<file path="src/rtl/bus_pkg.sv">
// Shared types and default decode constants for the wait-state bus controller.
// The reserved prefix is only an error region when BUS_ERR_EN is defined.
package bus_pkg;

    typedef enum logic [1:0] {
        REG_MEM,
        REG_IO,
        REG_VR,
        REG_ERR
    } region_e;

    typedef enum logic [1:0] {
        S_IDLE,
        S_ACCESS,
        S_DONE
    } state_e;

    localparam logic [2:0] IO_PREFIX_D  = 3'b101;
    localparam logic [2:0] VR_PREFIX_D  = 3'b110;
    localparam logic [2:0] ERR_PREFIX   = 3'b111;

endpackage

</file>
<file path="src/rtl/bus_region_decode.sv">
// Combinational region decode: top-3-bit address prefix to target region and wait-state count.
// With BUS_ERR_EN defined, the reserved prefix and read+write collisions map to REG_ERR.
module bus_region_decode
    import bus_pkg::*;
#(
    parameter logic [2:0]  IO_PREFIX = IO_PREFIX_D,
    parameter logic [2:0]  VR_PREFIX = VR_PREFIX_D,
    parameter int unsigned MEM_WS    = 0,
    parameter int unsigned IO_WS     = 2,
    parameter int unsigned VR_WS     = 1,
    parameter int unsigned WS_W      = 4
) (
    input  logic [2:0]      prefix,
    input  logic            both_req,
    output region_e         region,
    output logic [WS_W-1:0] ws_load
);

    always_comb begin
        region = REG_MEM;
        if (prefix == IO_PREFIX) begin
            region = REG_IO;
        end else if (prefix == VR_PREFIX) begin
            region = REG_VR;
        end
`ifdef BUS_ERR_EN
        if ((prefix == ERR_PREFIX) || both_req) begin
            region = REG_ERR;
        end
`endif
    end

`ifndef BUS_ERR_EN
    logic unused_both_req;
    assign unused_both_req = both_req;
`endif

    always_comb begin
        ws_load = '0;
        unique case (region)
            REG_MEM: ws_load = MEM_WS[WS_W-1:0];
            REG_IO:  ws_load = IO_WS[WS_W-1:0];
            REG_VR:  ws_load = VR_WS[WS_W-1:0];
            default: ws_load = '0;
        endcase
    end

endmodule

</file>
<file path="src/rtl/bus_ctrl_ws.sv">
// Registered memory/IO/VRAM bus controller with per-region wait states and four-phase handshake.
// Optional macro BUS_ERR_EN enables the reserved-prefix / collision error response on bus_err.
module bus_ctrl_ws
    import bus_pkg::*;
#(
    parameter int unsigned ADDR_W    = 32,
    parameter logic [2:0]  IO_PREFIX = IO_PREFIX_D,
    parameter logic [2:0]  VR_PREFIX = VR_PREFIX_D,
    parameter int unsigned MEM_WS    = 0,
    parameter int unsigned IO_WS     = 2,
    parameter int unsigned VR_WS     = 1,
    parameter int unsigned WS_W      = 4
) (
    input  logic              clk,
    input  logic              rst,
    input  logic [ADDR_W-1:0] addr_bus,
    input  logic              m_read,
    input  logic              m_write,
    output logic              write,
    output logic              io_rdn,
    output logic              io_wrn,
    output logic              wvram,
    output logic              rvram,
    output logic              ready,
    output logic              busy,
    output logic              bus_err
);

    localparam logic [WS_W-1:0] CNT_ONE = {{(WS_W-1){1'b0}}, 1'b1};

    logic            req;
    logic [2:0]      prefix;
    region_e         dec_region;
    logic [WS_W-1:0] ws_load;

    state_e          state;
    region_e         region_q;
    logic            op_wr_q;
    logic [WS_W-1:0] cnt;

    assign req    = m_read | m_write;
    assign prefix = addr_bus[ADDR_W-1:ADDR_W-3];

    // Only the region prefix is decoded; the rest of the address goes straight to the targets.
    logic unused_addr;
    assign unused_addr = ^addr_bus[ADDR_W-4:0];

    bus_region_decode #(
        .IO_PREFIX (IO_PREFIX),
        .VR_PREFIX (VR_PREFIX),
        .MEM_WS    (MEM_WS),
        .IO_WS     (IO_WS),
        .VR_WS     (VR_WS),
        .WS_W      (WS_W)
    ) u_decode (
        .prefix   (prefix),
        .both_req (m_read & m_write),
        .region   (dec_region),
        .ws_load  (ws_load)
    );

`ifdef BUS_ERR_EN
    logic bus_err_q;
    assign bus_err = bus_err_q;
`else
    assign bus_err = 1'b0;
`endif

    always_ff @(posedge clk or posedge rst) begin
        if (rst) begin
            state    <= S_IDLE;
            region_q <= REG_MEM;
            op_wr_q  <= 1'b0;
            cnt      <= '0;
            write    <= 1'b0;
            io_rdn   <= 1'b1;
            io_wrn   <= 1'b1;
            wvram    <= 1'b0;
            rvram    <= 1'b0;
            ready    <= 1'b0;
            busy     <= 1'b0;
`ifdef BUS_ERR_EN
            bus_err_q <= 1'b0;
`endif
        end else begin
            // Strobes and ready are pulses: inactive unless re-asserted below.
            write  <= 1'b0;
            io_rdn <= 1'b1;
            io_wrn <= 1'b1;
            wvram  <= 1'b0;
            rvram  <= 1'b0;
            ready  <= 1'b0;
`ifdef BUS_ERR_EN
            bus_err_q <= 1'b0;
`endif
            unique case (state)
                S_IDLE: begin
                    if (req) begin
                        region_q <= dec_region;
                        op_wr_q  <= m_write;
                        cnt      <= ws_load;
                        busy     <= 1'b1;
`ifdef BUS_ERR_EN
                        if (dec_region == REG_ERR) begin
                            ready     <= 1'b1;
                            bus_err_q <= 1'b1;
                            state     <= S_DONE;
                        end else begin
                            state <= S_ACCESS;
                        end
`else
                        state <= S_ACCESS;
`endif
                    end
                end
                S_ACCESS: begin
                    write  <= (region_q == REG_MEM) && op_wr_q;
                    io_rdn <= !((region_q == REG_IO) && !op_wr_q);
                    io_wrn <= !((region_q == REG_IO) && op_wr_q);
                    wvram  <= (region_q == REG_VR) && op_wr_q;
                    rvram  <= (region_q == REG_VR) && !op_wr_q;
                    if (cnt == '0) begin
                        ready <= 1'b1;
                        state <= S_DONE;
                    end else begin
                        cnt <= cnt - CNT_ONE;
                    end
                end
                S_DONE: begin
                    // Hold off until the CPU drops its request so a held request is not re-served.
                    if (!req) begin
                        busy  <= 1'b0;
                        state <= S_IDLE;
                    end
                end
                default: begin
                    busy  <= 1'b0;
                    state <= S_IDLE;
                end
            endcase
        end
    end

endmodule
</file>
<file path="config.mk">
export PLATFORM = ihp-sg13g2
export DESIGN_NAME = bus_ctrl_ws
export DESIGN_NICKNAME = d
export VERILOG_FILES = /design/src/rtl/bus_pkg.sv /design/src/rtl/bus_region_decode.sv /design/src/rtl/bus_ctrl_ws.sv
export SDC_FILE = /design/constraint.sdc
export NUM_CORES = 1
export LEC_CHECK = 0
export CORE_AREA = 18 18 81 84
export DETAILED_ROUTE_END_ITERATION = 10
export DIE_AREA = 0 0 99 102
export DONT_BUFFER_PORTS = 1
export GPL_ROUTABILITY_DRIVEN = 0
export GPL_TIMING_DRIVEN = 0
export SKIP_CTS_REPAIR_TIMING = 1
export SKIP_LAST_GASP = 1
export SLEW_MARGIN = 20
export SYNTH_ARGS = -nofsm -noshare
export SYNTH_HDL_FRONTEND = slang
export SYNTH_SLANG_ARGS = --single-unit
</file>
<file path="constraint.sdc">
create_clock -name clk -period 0.8 [get_ports clk]
set_input_delay 0.24 -clock clk [delete_from_list [all_inputs] [get_ports clk]]
set_output_delay 0.24 -clock clk [all_outputs]
set_load 0.02 [all_outputs]
</file>
==> results.rst, run 1 <==
.. list-table::
   :header-rows: 1

   * - Metric
     - Value
   * - Result of the run
     - finished clean
   * - Number of fill cells
     - between 200 and 300
   * - Post-Place Worst Slack
     - -0.186 ns
   * - Critical setup path kind
     - in -> async
   * - Critical path arrival
     - approximately 0.75 ns
   * - Top flip-flop cell by instance count after synthesis
     - dfrbpq_1
   * - Final clock skew
     - around 0.0072 ns
   * - Via density
     - between 6 and 7
   * - Antenna diode count
     - 0
   * - Avg Synthesized Cell Area
     - between 15 and 20 um2
   * - Share of post-route cells with drive strength above 1
     - 22.8%
   * - Sort of element at the start of the critical path
     - primary input
   * - Max capacitance violation total
     - 0
   * - Unrepaired setup endpoints after global routing
     - false
   * - Number of flip-flops and latches in the synthesized netlist
     - 16
   * - Placed wire-length estimate
     - 1.44 mm
   * - Sequential share of the synthesized area
     - about three fifths
   * - Boundary pin count
     - 44
   * - Antenna violations before repair
     - 0
   * - Routed vias
     - roughly 520
   * - Die outline height
     - ~100 um
   * - Cell repeated most along the worst path
     - buf_1
   * - Relative slew margins
     - roughly nine tenths
   * - Synthesized netlist cell count
     - a little under 70
   * - Min cycle time layout
     - about 0.76 ns
   * - Clock root buffer
     - buf_2
   * - Sequence of cells on the critical path
     - inv_1 > buf_1 > buf_1
   * - Post-route insts no fill
     - between 70 and 80
   * - Kind of capture point of the worst setup path
     - async pin
   * - Number of distinct standard cells referenced by the synthesized netlist
     - 27
   * - Maximum buffer depth of the clock tree
     - 2
   * - Cts bufs inserted
     - 5
   * - Number of global-route vias before repair
     - around 510
   * - Largest registers
     - cnt (4), region_q (2), state (2)
   * - Overall die width
     - slightly below 100 um
   * - Setup slack after layout
     - 0.0387 ns
   * - Wire per inst
     - ~25 um
   * - Buffer and inverter count on the worst path
     - 3
   * - CTS tree
     - built
   * - Number of DRC markers in iteration 0
     - 67
   * - Max frequency
     - about 1.3 GHz
   * - Clock transition at the registers of the reported paths
     - 0.04 ns
   * - Area of the die
     - about 10000 um2
   * - CTS sink cnt
     - 16
   * - Fin area
     - approximately 1400 um2
   * - Number of search-and-repair iterations in the first detailed-routing pass
     - 4
   * - Accumulated negative setup slack
     - 0 ns
   * - P&R area growth vs syn
     - 8.09%
   * - Area of the mapped netlist
     - 1300 um2
   * - Number of max-fanout violations in the final report
     - 0
   * - Worst-Margin Slew
     - roughly 0.22 ns
   * - Total global routing overflow
     - 0
   * - Inst Count DP
     - between 70 and 80
   * - Most flop-heavy register
     - cnt
   * - Setup violations, final
     - 0
   * - Wire length reported by the detailed router
     - between 1.5 and 2 mm
   * - Type of the worst min-delay path
     - in -> reg
   * - Core Box Area
     - approximately 4000 um2
   * - Net count of the finished layout
     - 117
   * - Number of remaining DRC errors
     - 0
   * - Delay of the slowest critical-path stage
     - 0.26 ns
   * - Static leakage power
     - 168 nW
   * - Syn_nets
     - roughly 110
   * - Maximum number of pins on one net before global-route repair
     - 9
   * - Slowest library cell on the worst path
     - buf_1
   * - Port bufs
     - 0
   * - Warnings from Yosys
     - 1
   * - Critical path peak fanout
     - 8
   * - Final hold vios
     - 0
   * - Number of well taps
     - 0
   * - Final Max Tran Viols
     - 0
   * - Depth of the CTS H-tree
     - 2
   * - Fin crit share
     - between 90% and 100%
   * - Placed Instance Area
     - ~1300 um2
   * - Max FFs per register
     - 4
   * - First-pass GRT wire length
     - 3.12 mm
   * - All-Layer GR Usage
     - 2.88%
   * - Total power divided by cell area
     - 1700 nW/um2
   * - Starting density of the core
     - 32.4%
   * - Clock latency on the worst-skew pair
     - 0.18 ns
   * - Worst vdd ir
     - 4790 uV
   * - Cell type group with the largest total delay on the critical path
     - buffers and inverters
   * - Req. time, crit path
     - 0.79 ns
   * - Detail Route Antenna Nets
     - 0
   * - Number of rows in the core area
     - 17
[worst reg2reg max path, stage by stage (launching register included)]
cell,delay (ns)
dfrbpq_2,0.22
nand2b_2,0.14
nor3_2,0.10
mux2_1,0.18
[power by group]
part           internal (mW)  total, mW  switching [mW]
Combinational          0.239      0.501           0.263
Sequential              1.42       1.61           0.185
Clock                  0.123      0.286           0.162
Total                   1.78       2.39           0.610
[routing by layer]
layer	routed length, um	GRT usage [%]	share of wire (%)	up-vias
Metal1	-	-	-	274
Metal2	1210	8.42	61	235
Metal3	737	3.60	37	12
Metal4	34	0	1.7	0
Metal5	0	0	0	-
[through the flow]
step	utilization, %	hold WS (ns)	total power [mW]
2_1_floorplan	-	0.252	1.94
3_3_place_gp	32.4	0.264	2.04
3_5_place_dp	33.0	0.268	2.05
4_1_cts	34.1	0.175	2.34
5_1_grt	35.1	0.178	2.52
6_report	35.1	0.185	2.39
[worst paths after layout]
path / startpoint / end / slack [ns] / cells after the start
worst max register to register: state[1] / cnt[2] / 0.04 / 3
max in group clk: state[1] / cnt[2] / 0.04 / 3
min in group asynchronous: rst / state[0] / 0.21 / 1
worst max-delay path: rst / wvram / 0.04 / 3
worst min-delay path: m_write / op_wr_q / 0.18 / 2
worst min register to register: op_wr_q / rvram / 0.28 / 1
[logic make-up after synthesis]
kind of cell	synth area share, %
AND/OR/NAND/NOR	23.0
flip-flops	60.3
buffers and inverters	5.44
AO/OA/AOI/OAI	8.23
XOR/XNOR	1.12
multiplexers	1.39
other	0.558
[cell type report]
cell class | instances | area [um2] | area share [%]
plain buffers | 2 | 21.8 | 1.55
multi-input cells | 41 | 454 | 32.3
flip-flops and latches | 16 | 789 | 56.1
inverters | 9 | 49.0 | 3.48
clock buffers | 5 | 45.4 | 3.23
tie cells | 1 | 7.26 | 0.516
repair buffers | 5 | 39.9 | 2.84
[cell usage after synthesis, drive strengths merged, types with 2 or more instances]
master,instances,area share (%)
nand3,3,2.1
inv,9,3.8
nand2b,2,1.8
a221oi,3,3.3
nor4,6,5.0
dfrbpq,16,60
nand3b,2,2.0
nor3,3,2.6
buf,2,1.7
a21oi,3,2.1
or2,3,2.2
and2,2,1.5
nor2b,2,1.4
nor2,3,2.0
o21ai,4,2.8
[placed cells by master, fill, tap and decap left out]
cell type  netlist  layout
a21oi_1          3       3
a221oi_1         3       3
and2_1           1       1
and2_2           1       1
buf_1            1       4
buf_2            0       7
buf_4            1       1
dfrbpq_1        16      13
dfrbpq_2         0       3
inv_1            9       9
mux2_1           1       1
nand2_1          1       1
nand2b_1         1       1
nand2b_2         1       1
nand3_1          3       3
nand3b_1         2       2
nand4_1          1       1
nor2_1           2       2
nor2_2           1       1
nor2b_1          2       1
nor2b_2          0       1
nor3_1           2       2
nor3_2           1       1
nor4_1           6       5
nor4_2           0       1
o21ai_1          4       4
or2_1            2       2
or2_2            1       1
or3_1            1       1
tielo            1       1
xor2_1           1       1
No activity file was read; power rests on OpenSTA's default activity.
==> inputs of run 2 (changes only) <==
- CORE_AREA: 18 18 81 84 -> 30 30 93 96
- DIE_AREA: 0 0 99 102 -> 0 0 123 126
==> run 2 against run 1 <==
Compared with the run above:
- first-iteration DRC count shrank 76%
- routed wire length grew 21%
- critical path depth is the same
- maximum frequency shrank 3.2%
- critical endpoint is now cnt[2]
- setup slack lost 0.025 ns
- clock power is essentially flat
- critical path type is now reg -> reg
==> results.rst, run 2 (synthesis gave the netlist of run 1 again) <==
.. list-table::
   :header-rows: 1

   * - Metric
     - Value
   * - Share of post-route cells with drive strength above 1
     - 23.5% (+0.67 points)
   * - Number of search-and-repair iterations in the first detailed-routing pass
     - 4 (unchanged)
   * - Placed wire-length estimate
     - 1.77 mm (+22%)
   * - Req. time, crit path
     - 0.86 ns (+0.07 ns)
   * - Number of DRC markers in iteration 0
     - 16 (-76%)
   * - Via density
     - 6.58 (-0.22%)
   * - Total global routing overflow
     - 0 (unchanged)
   * - Largest registers
     - cnt (4), region_q (2), state (2)
   * - Min cycle time layout
     - 0.786 ns (+0.0248 ns)
   * - Most flop-heavy register
     - cnt
   * - Result of the run
     - finished clean
   * - Detail Route Antenna Nets
     - 0 (unchanged)
   * - Number of global-route vias before repair
     - 519 (+2.4%)
   * - Smallest hold slack
     - 0.165 ns (-0.0193 ns)
   * - Worst reg2reg endpoint
     - cnt[2]
   * - CTS tree
     - built
   * - Critical path arrival
     - 0.85 ns (+0.10 ns)
   * - Routed vias
     - 533 (+2.3%)
   * - Depth of the CTS H-tree
     - 2 (unchanged)
   * - All-Layer GR Usage
     - 2.16% (-0.72 points)
   * - Fin crit share
     - 98.3% (+3.1 points)
   * - Share of total power in combinational logic
     - 22.5% (+1.6 points)
   * - Total power divided by cell area
     - 1720 nW/um2 (+1.1%)
   * - R2R setup slack
     - 0.01 ns (-0.02 ns)
   * - Maximum number of pins on one net before global-route repair
     - 9 (unchanged)
   * - Clock transition at the registers of the reported paths
     - 0.05 ns (about the same)
   * - Critical path peak fanout
     - 6 (-2)
   * - Die outline height
     - 126 um (+24%)
   * - Type of the worst min-delay path
     - in -> reg
   * - Static leakage power
     - 164 nW (-2.4%)
   * - Min-Delay Startpoint
     - m_write
   * - Cts bufs inserted
     - 5 (unchanged)
   * - Port bufs
     - 0 (unchanged)
   * - Inst Count DP
     - 72 (unchanged)
   * - Kind of capture point of the worst setup path
     - register
   * - Wire length reported by the detailed router
     - 2.40 mm (+21%)
   * - Switching Share
     - 26.3% (+0.82 points)
   * - Critical setup path kind
     - reg -> reg
   * - Final hold vios
     - 0 (unchanged)
   * - P&R area growth vs syn
     - 9.34%
   * - Boundary pin count
     - 44 (unchanged)
   * - Antenna diode count
     - 0 (unchanged)
   * - Depth of the worst register-to-register path
     - 3 (unchanged)
   * - Number of rows in the core area
     - 17 (unchanged)
   * - Worst min-delay path endpoint
     - op_wr_q
   * - Net count of the finished layout
     - 119 (+1.7%)
   * - CTS sink cnt
     - 16 (unchanged)
   * - Clock network fraction of total power
     - 11.8% (about the same)
   * - First-pass GRT wire length
     - 3.61 mm (+16%)
   * - Number of remaining DRC errors
     - 0 (unchanged)
   * - Final Max Tran Viols
     - 0 (unchanged)
   * - Worst hold path depth
     - 2 (unchanged)
   * - Wire per inst
     - 29.6 um (+18%)
   * - Flop pwr share
     - 65.7% (-1.4 points)
   * - Overall die width
     - 123 um (+24%)
   * - Most common cell after layout, fill and taps aside
     - dfrbpq_1
   * - Utilization after layout
     - 35.5% (+0.41 points)
   * - Clock root buffer
     - buf_2
   * - Maximum buffer depth of the clock tree
     - 2 (unchanged)
   * - Number of max-fanout violations in the final report
     - 0 (unchanged)
   * - Setup violations, final
     - 0 (unchanged)
   * - Final clock skew
     - 0.00773 ns (+0.000538 ns)
   * - Switching Power
     - 0.644 mW (+5.6%)
   * - Max FFs per register
     - 4 (unchanged)
   * - Max capacitance violation total
     - 0 (unchanged)
   * - Clock latency on the worst-skew pair
     - 0.18 ns (about the same)
   * - Relative slew margins
     - 90.9% (-0.28 points)
   * - Area of the die
     - 15500 um2 (+53%)
   * - Most used cells in the layout excluding fill and tap cells
     - dfrbpq_1, inv_1, buf_2
   * - Sort of element at the start of the critical path
     - register
   * - Starting density of the core
     - 32.4% (unchanged)
   * - Post-route insts no fill
     - 81 (+2.5%)
   * - Number of well taps
     - 0 (unchanged)
   * - Antenna violations before repair
     - 0 (unchanged)
   * - Max frequency
     - 1.27 GHz (-3.2%)
   * - Launching point of the worst reg2reg path
     - state[1]
   * - Worst-Margin Slew
     - 0.229 ns (+0.00705 ns)
   * - P_int
     - 1.80 mW (+1.1%)
   * - Core Box Area
     - 4010 um2 (unchanged)
   * - Worst vdd ir
     - 7740 uV (+62%)
==> run 2: worst max-delay path by stage <==
| stage | slack [ns] | cells after the start | start | end |
|---|---|---|---|---|
| after floorplan | 0.02 | 4 | m_read | cnt[1] |
| after global placement | -0.02 | 3 | state[1] | cnt[2] |
| after detailed placement | -0.20 | 5 | m_read | cnt[1] |
| after CTS | -0.06 | 3 | state[1] | cnt[2] |
| after global routing | -0.005 | 3 | state[1] | cnt[0] |
| final | 0.01 | 3 | state[1] | cnt[2] |
==> run 2: critical path: stages, from the launching register on <==
cell and delay [ns]:
dfrbpq_2 0.23, nand2b_2 0.15, nor3_2 0.12, mux2_1 0.18
==> run 2: final cells by class <==
type,count,area (um2)
Fill cell,269,2590
Sequential cell,16,787
Multi-Input combinational cell,41,454
Timing Repair Buffer,7,58.1
Inverter,9,49.0
Clock buffer,5,45.4
Buffer,2,21.8
Tie cell,1,7.26
==> run 2: power by group through the flow <==
stage,registers (mW),logic [mW],clock network [mW]
floorplan,1.57,0.374,0
global placement,1.61,0.439,0
detailed placement,1.62,0.465,0
CTS,1.60,0.467,0.298
global route,1.63,0.601,0.332
finish,1.61,0.550,0.289
==> run 2: layer usage <==
layer / GRT usage, % / wire [um] / vias to the layer above
Metal1: - / - / 276
Metal2: 6.04 / 1510 / 244
Metal3: 2.99 / 851 / 13
Metal4: 0 / 44 / 0
Metal5: 0 / 0 / -
==> run 2: through the flow <==
step	setup WS [ns]	setup TNS, ns	power, mW	area (um2)
2_1_floorplan	0.0163	0	1.94	1300
3_3_place_gp	-0.0214	-0.0349	2.05	1300
3_5_place_dp	-0.202	-2.44	2.08	1320
4_1_cts	-0.0624	-0.0972	2.37	1370
5_1_grt	-0.00506	-0.00784	2.56	1420
6_report	0.0140	0	2.45	1420
==> inputs of run 3 (changes only) <==
- BUFFER_PORTS_ARGS: unset -> -buffer_cell sg13g2_buf_2
- DONT_BUFFER_PORTS: 1 -> unset
==> run 3 against run 2 <==
Compared with the run above:
- clock power increased by 2%
- die area is the same
- maximum frequency is 0.68% higher
- final cell count is 14% higher
- sequential share of layout area down 3.9 points
- combinational power rose by 15%
- clock skew is 0.0031 ns lower
- critical path type is now in -> reg
- largest power group unchanged
==> results.rst, run 3 (synthesis gave the netlist of run 1 again) <==
.. list-table::
   :header-rows: 1

   * - Metric
     - Value
   * - All-Layer GR Usage
     - 2.15% (-0.013 points)
   * - Unrepaired setup endpoints after global routing
     - true
   * - Worst vdd ir
     - 10100 uV (+31%)
   * - Total global routing overflow
     - 0 (unchanged)
   * - Number of global-route vias before repair
     - 522 (+0.58%)
   * - Number of remaining DRC errors
     - 0 (unchanged)
   * - Critical path arrival
     - 0.82 ns (-0.03 ns)
   * - Req. time, crit path
     - 0.84 ns (-0.02 ns)
   * - Routed vias
     - 551 (+3.4%)
   * - Share of post-route cells with drive strength above 1
     - 33.7% (+10 points)
   * - Net count of the finished layout
     - 130 (+9.2%)
   * - Cell type group with the largest total delay on the critical path
     - buffers and inverters
   * - Area of the die
     - 15500 um2 (unchanged)
   * - Fin crit share
     - 97.6% (-0.66 points)
   * - Type of the worst min-delay path
     - in -> reg
   * - Most flop-heavy register
     - cnt
   * - Most used cells in the layout excluding fill and tap cells
     - buf_2, dfrbpq_1, inv_1
   * - Largest registers
     - cnt (4), region_q (2), state (2)
   * - CTS tree
     - built
   * - Via density
     - 5.99 (-9.0%)
   * - Min cycle time layout
     - 0.781 ns (-0.00532 ns)
   * - Clock transition at the registers of the reported paths
     - 0.05 ns (about the same)
   * - Placed wire-length estimate
     - 1.77 mm (about the same)
   * - Utilization after layout
     - 38.1% (+2.7 points)
   * - Final Max Tran Viols
     - 0 (unchanged)
   * - Sort of element at the start of the critical path
     - primary input
   * - Max FFs per register
     - 4 (unchanged)
   * - Starting density of the core
     - 32.4% (unchanged)
   * - Maximum number of pins on one net before global-route repair
     - 9 (unchanged)
   * - Buffer and inverter count on the worst path
     - 3 (+3)
   * - Smallest hold slack
     - 0.227 ns (+0.0615 ns)
   * - Depth of the CTS H-tree
     - 2 (unchanged)
   * - Number of fill cells
     - 253 (-5.9%)
   * - Relative slew margins
     - 91.1% (+0.26 points)
   * - Core Box Area
     - 4010 um2 (unchanged)
   * - Final hold vios
     - 0 (unchanged)
   * - Cell repeated most along the worst path
     - buf_4
   * - Result of the run
     - finished clean
   * - Number of rows in the core area
     - 17 (unchanged)
   * - Delay of the slowest critical-path stage
     - 0.14 ns (-0.09 ns)
   * - Maximum buffer depth of the clock tree
     - 2 (unchanged)
   * - Boundary pin count
     - 44 (unchanged)
   * - Kind of capture point of the worst setup path
     - register
   * - Slowest library cell on the worst path
     - a221oi_1
   * - Number of DRC markers in iteration 0
     - 24 (+8)
   * - Wire length reported by the detailed router
     - 2.28 mm (-5.2%)
   * - Post-route insts no fill
     - 92 (+14%)
   * - Total power divided by cell area
     - 1620 nW/um2 (-6.1%)
   * - Setup violations, final
     - 0 (unchanged)
   * - CTS sink cnt
     - 16 (unchanged)
   * - Wire per inst
     - 24.8 um (-17%)
   * - Antenna violations before repair
     - 0 (unchanged)
   * - Overall die width
     - 123 um (unchanged)
   * - Die outline height
     - 126 um (unchanged)
   * - Number of search-and-repair iterations in the first detailed-routing pass
     - 4 (unchanged)
   * - First-pass GRT wire length
     - 3.50 mm (-3.2%)
   * - Critical setup path kind
     - in -> reg
   * - Max frequency
     - 1.28 GHz (+0.68%)
   * - Worst-Margin Slew
     - 0.223 ns (-0.00652 ns)
   * - Critical path peak fanout
     - 8 (+2)
   * - P&R area growth vs syn
     - 17.6%
   * - Antenna diode count
     - 0 (unchanged)
   * - Static leakage power
     - 161 nW (-1.8%)
   * - Most common cell after layout, fill and taps aside
     - buf_2
   * - Number of well taps
     - 0 (unchanged)
   * - Final clock skew
     - 0.00460 ns (-0.00313 ns)
   * - Inst Count DP
     - 85 (+18%)
   * - Number of max-fanout violations in the final report
     - 0 (unchanged)
   * - Sequence of cells on the critical path
     - buf_2 > or2_1 > buf_4 > buf_4 > and2_2 > a221oi_1
   * - Detail Route Antenna Nets
     - 0 (unchanged)
   * - Cts bufs inserted
     - 5 (unchanged)
   * - Port bufs
     - 13 (+13)
   * - Clock latency on the worst-skew pair
     - 0.18 ns (about the same)
   * - Max capacitance violation total
     - 0 (unchanged)
   * - Accumulated negative setup slack
     - 0 ns (unchanged)
   * - Clock root buffer
     - buf_2
-- run 3: tightest hold or removal path: cells and delay by family --
kind	cells	cell delay (ns)
AND/OR/NAND/NOR	1	0.03
buffers and inverters	1	0.07
AO/OA/AOI/OAI	1	0.04
-- run 3: area by class of cell --
cell class / instances / area, um2 / share of cell area [%]
Sequential cell: 16 / 787 / 51.5
Tie cell: 1 / 7.26 / 0.474
Clock buffer: 5 / 45.4 / 2.97
Buffer: 2 / 21.8 / 1.42
Multi-Input combinational cell: 41 / 454 / 29.7
Timing Repair Buffer: 18 / 165 / 10.8
Inverter: 9 / 49.0 / 3.20
-- run 3: metrics by stage --
step           area, um2  setup WS [ns]  total power [mW]
3_5_place_dp        1440         -0.263              2.14
3_3_place_gp        1420        -0.0857              2.11
2_1_floorplan       1300         0.0163              1.94
5_1_grt             1530       -0.00964              2.59
4_1_cts             1490        -0.0696              2.42
6_report            1530         0.0193              2.47
-- run 3: power breakdown --
group / switching [mW] / internal (mW)
sequential: 0.132 / 1.42
clock: 0.170 / 0.123
combinational: 0.338 / 0.293
total: 0.641 / 1.83
-- run 3: worst paths after layout --
path,start,end,slack (ns),cells after the start
worst max-delay path,m_read,cnt[1],0.02,6
worst min-delay path,m_write,op_wr_q,0.23,3
worst max register to register,state[1],cnt[2],0.03,3
worst min register to register,op_wr_q,rvram,0.28,1
max in group asynchronous,rst,region_q[0],0.07,4
min in group asynchronous,rst,rvram,0.26,2
-- run 3: routing by layer --
layer	up-vias	routed length (um)	GRT usage, %
Metal1	299	-	-
Metal2	240	1360	6.07
Metal3	12	877	2.93
Metal4	0	39	0
Metal5	-	0	0
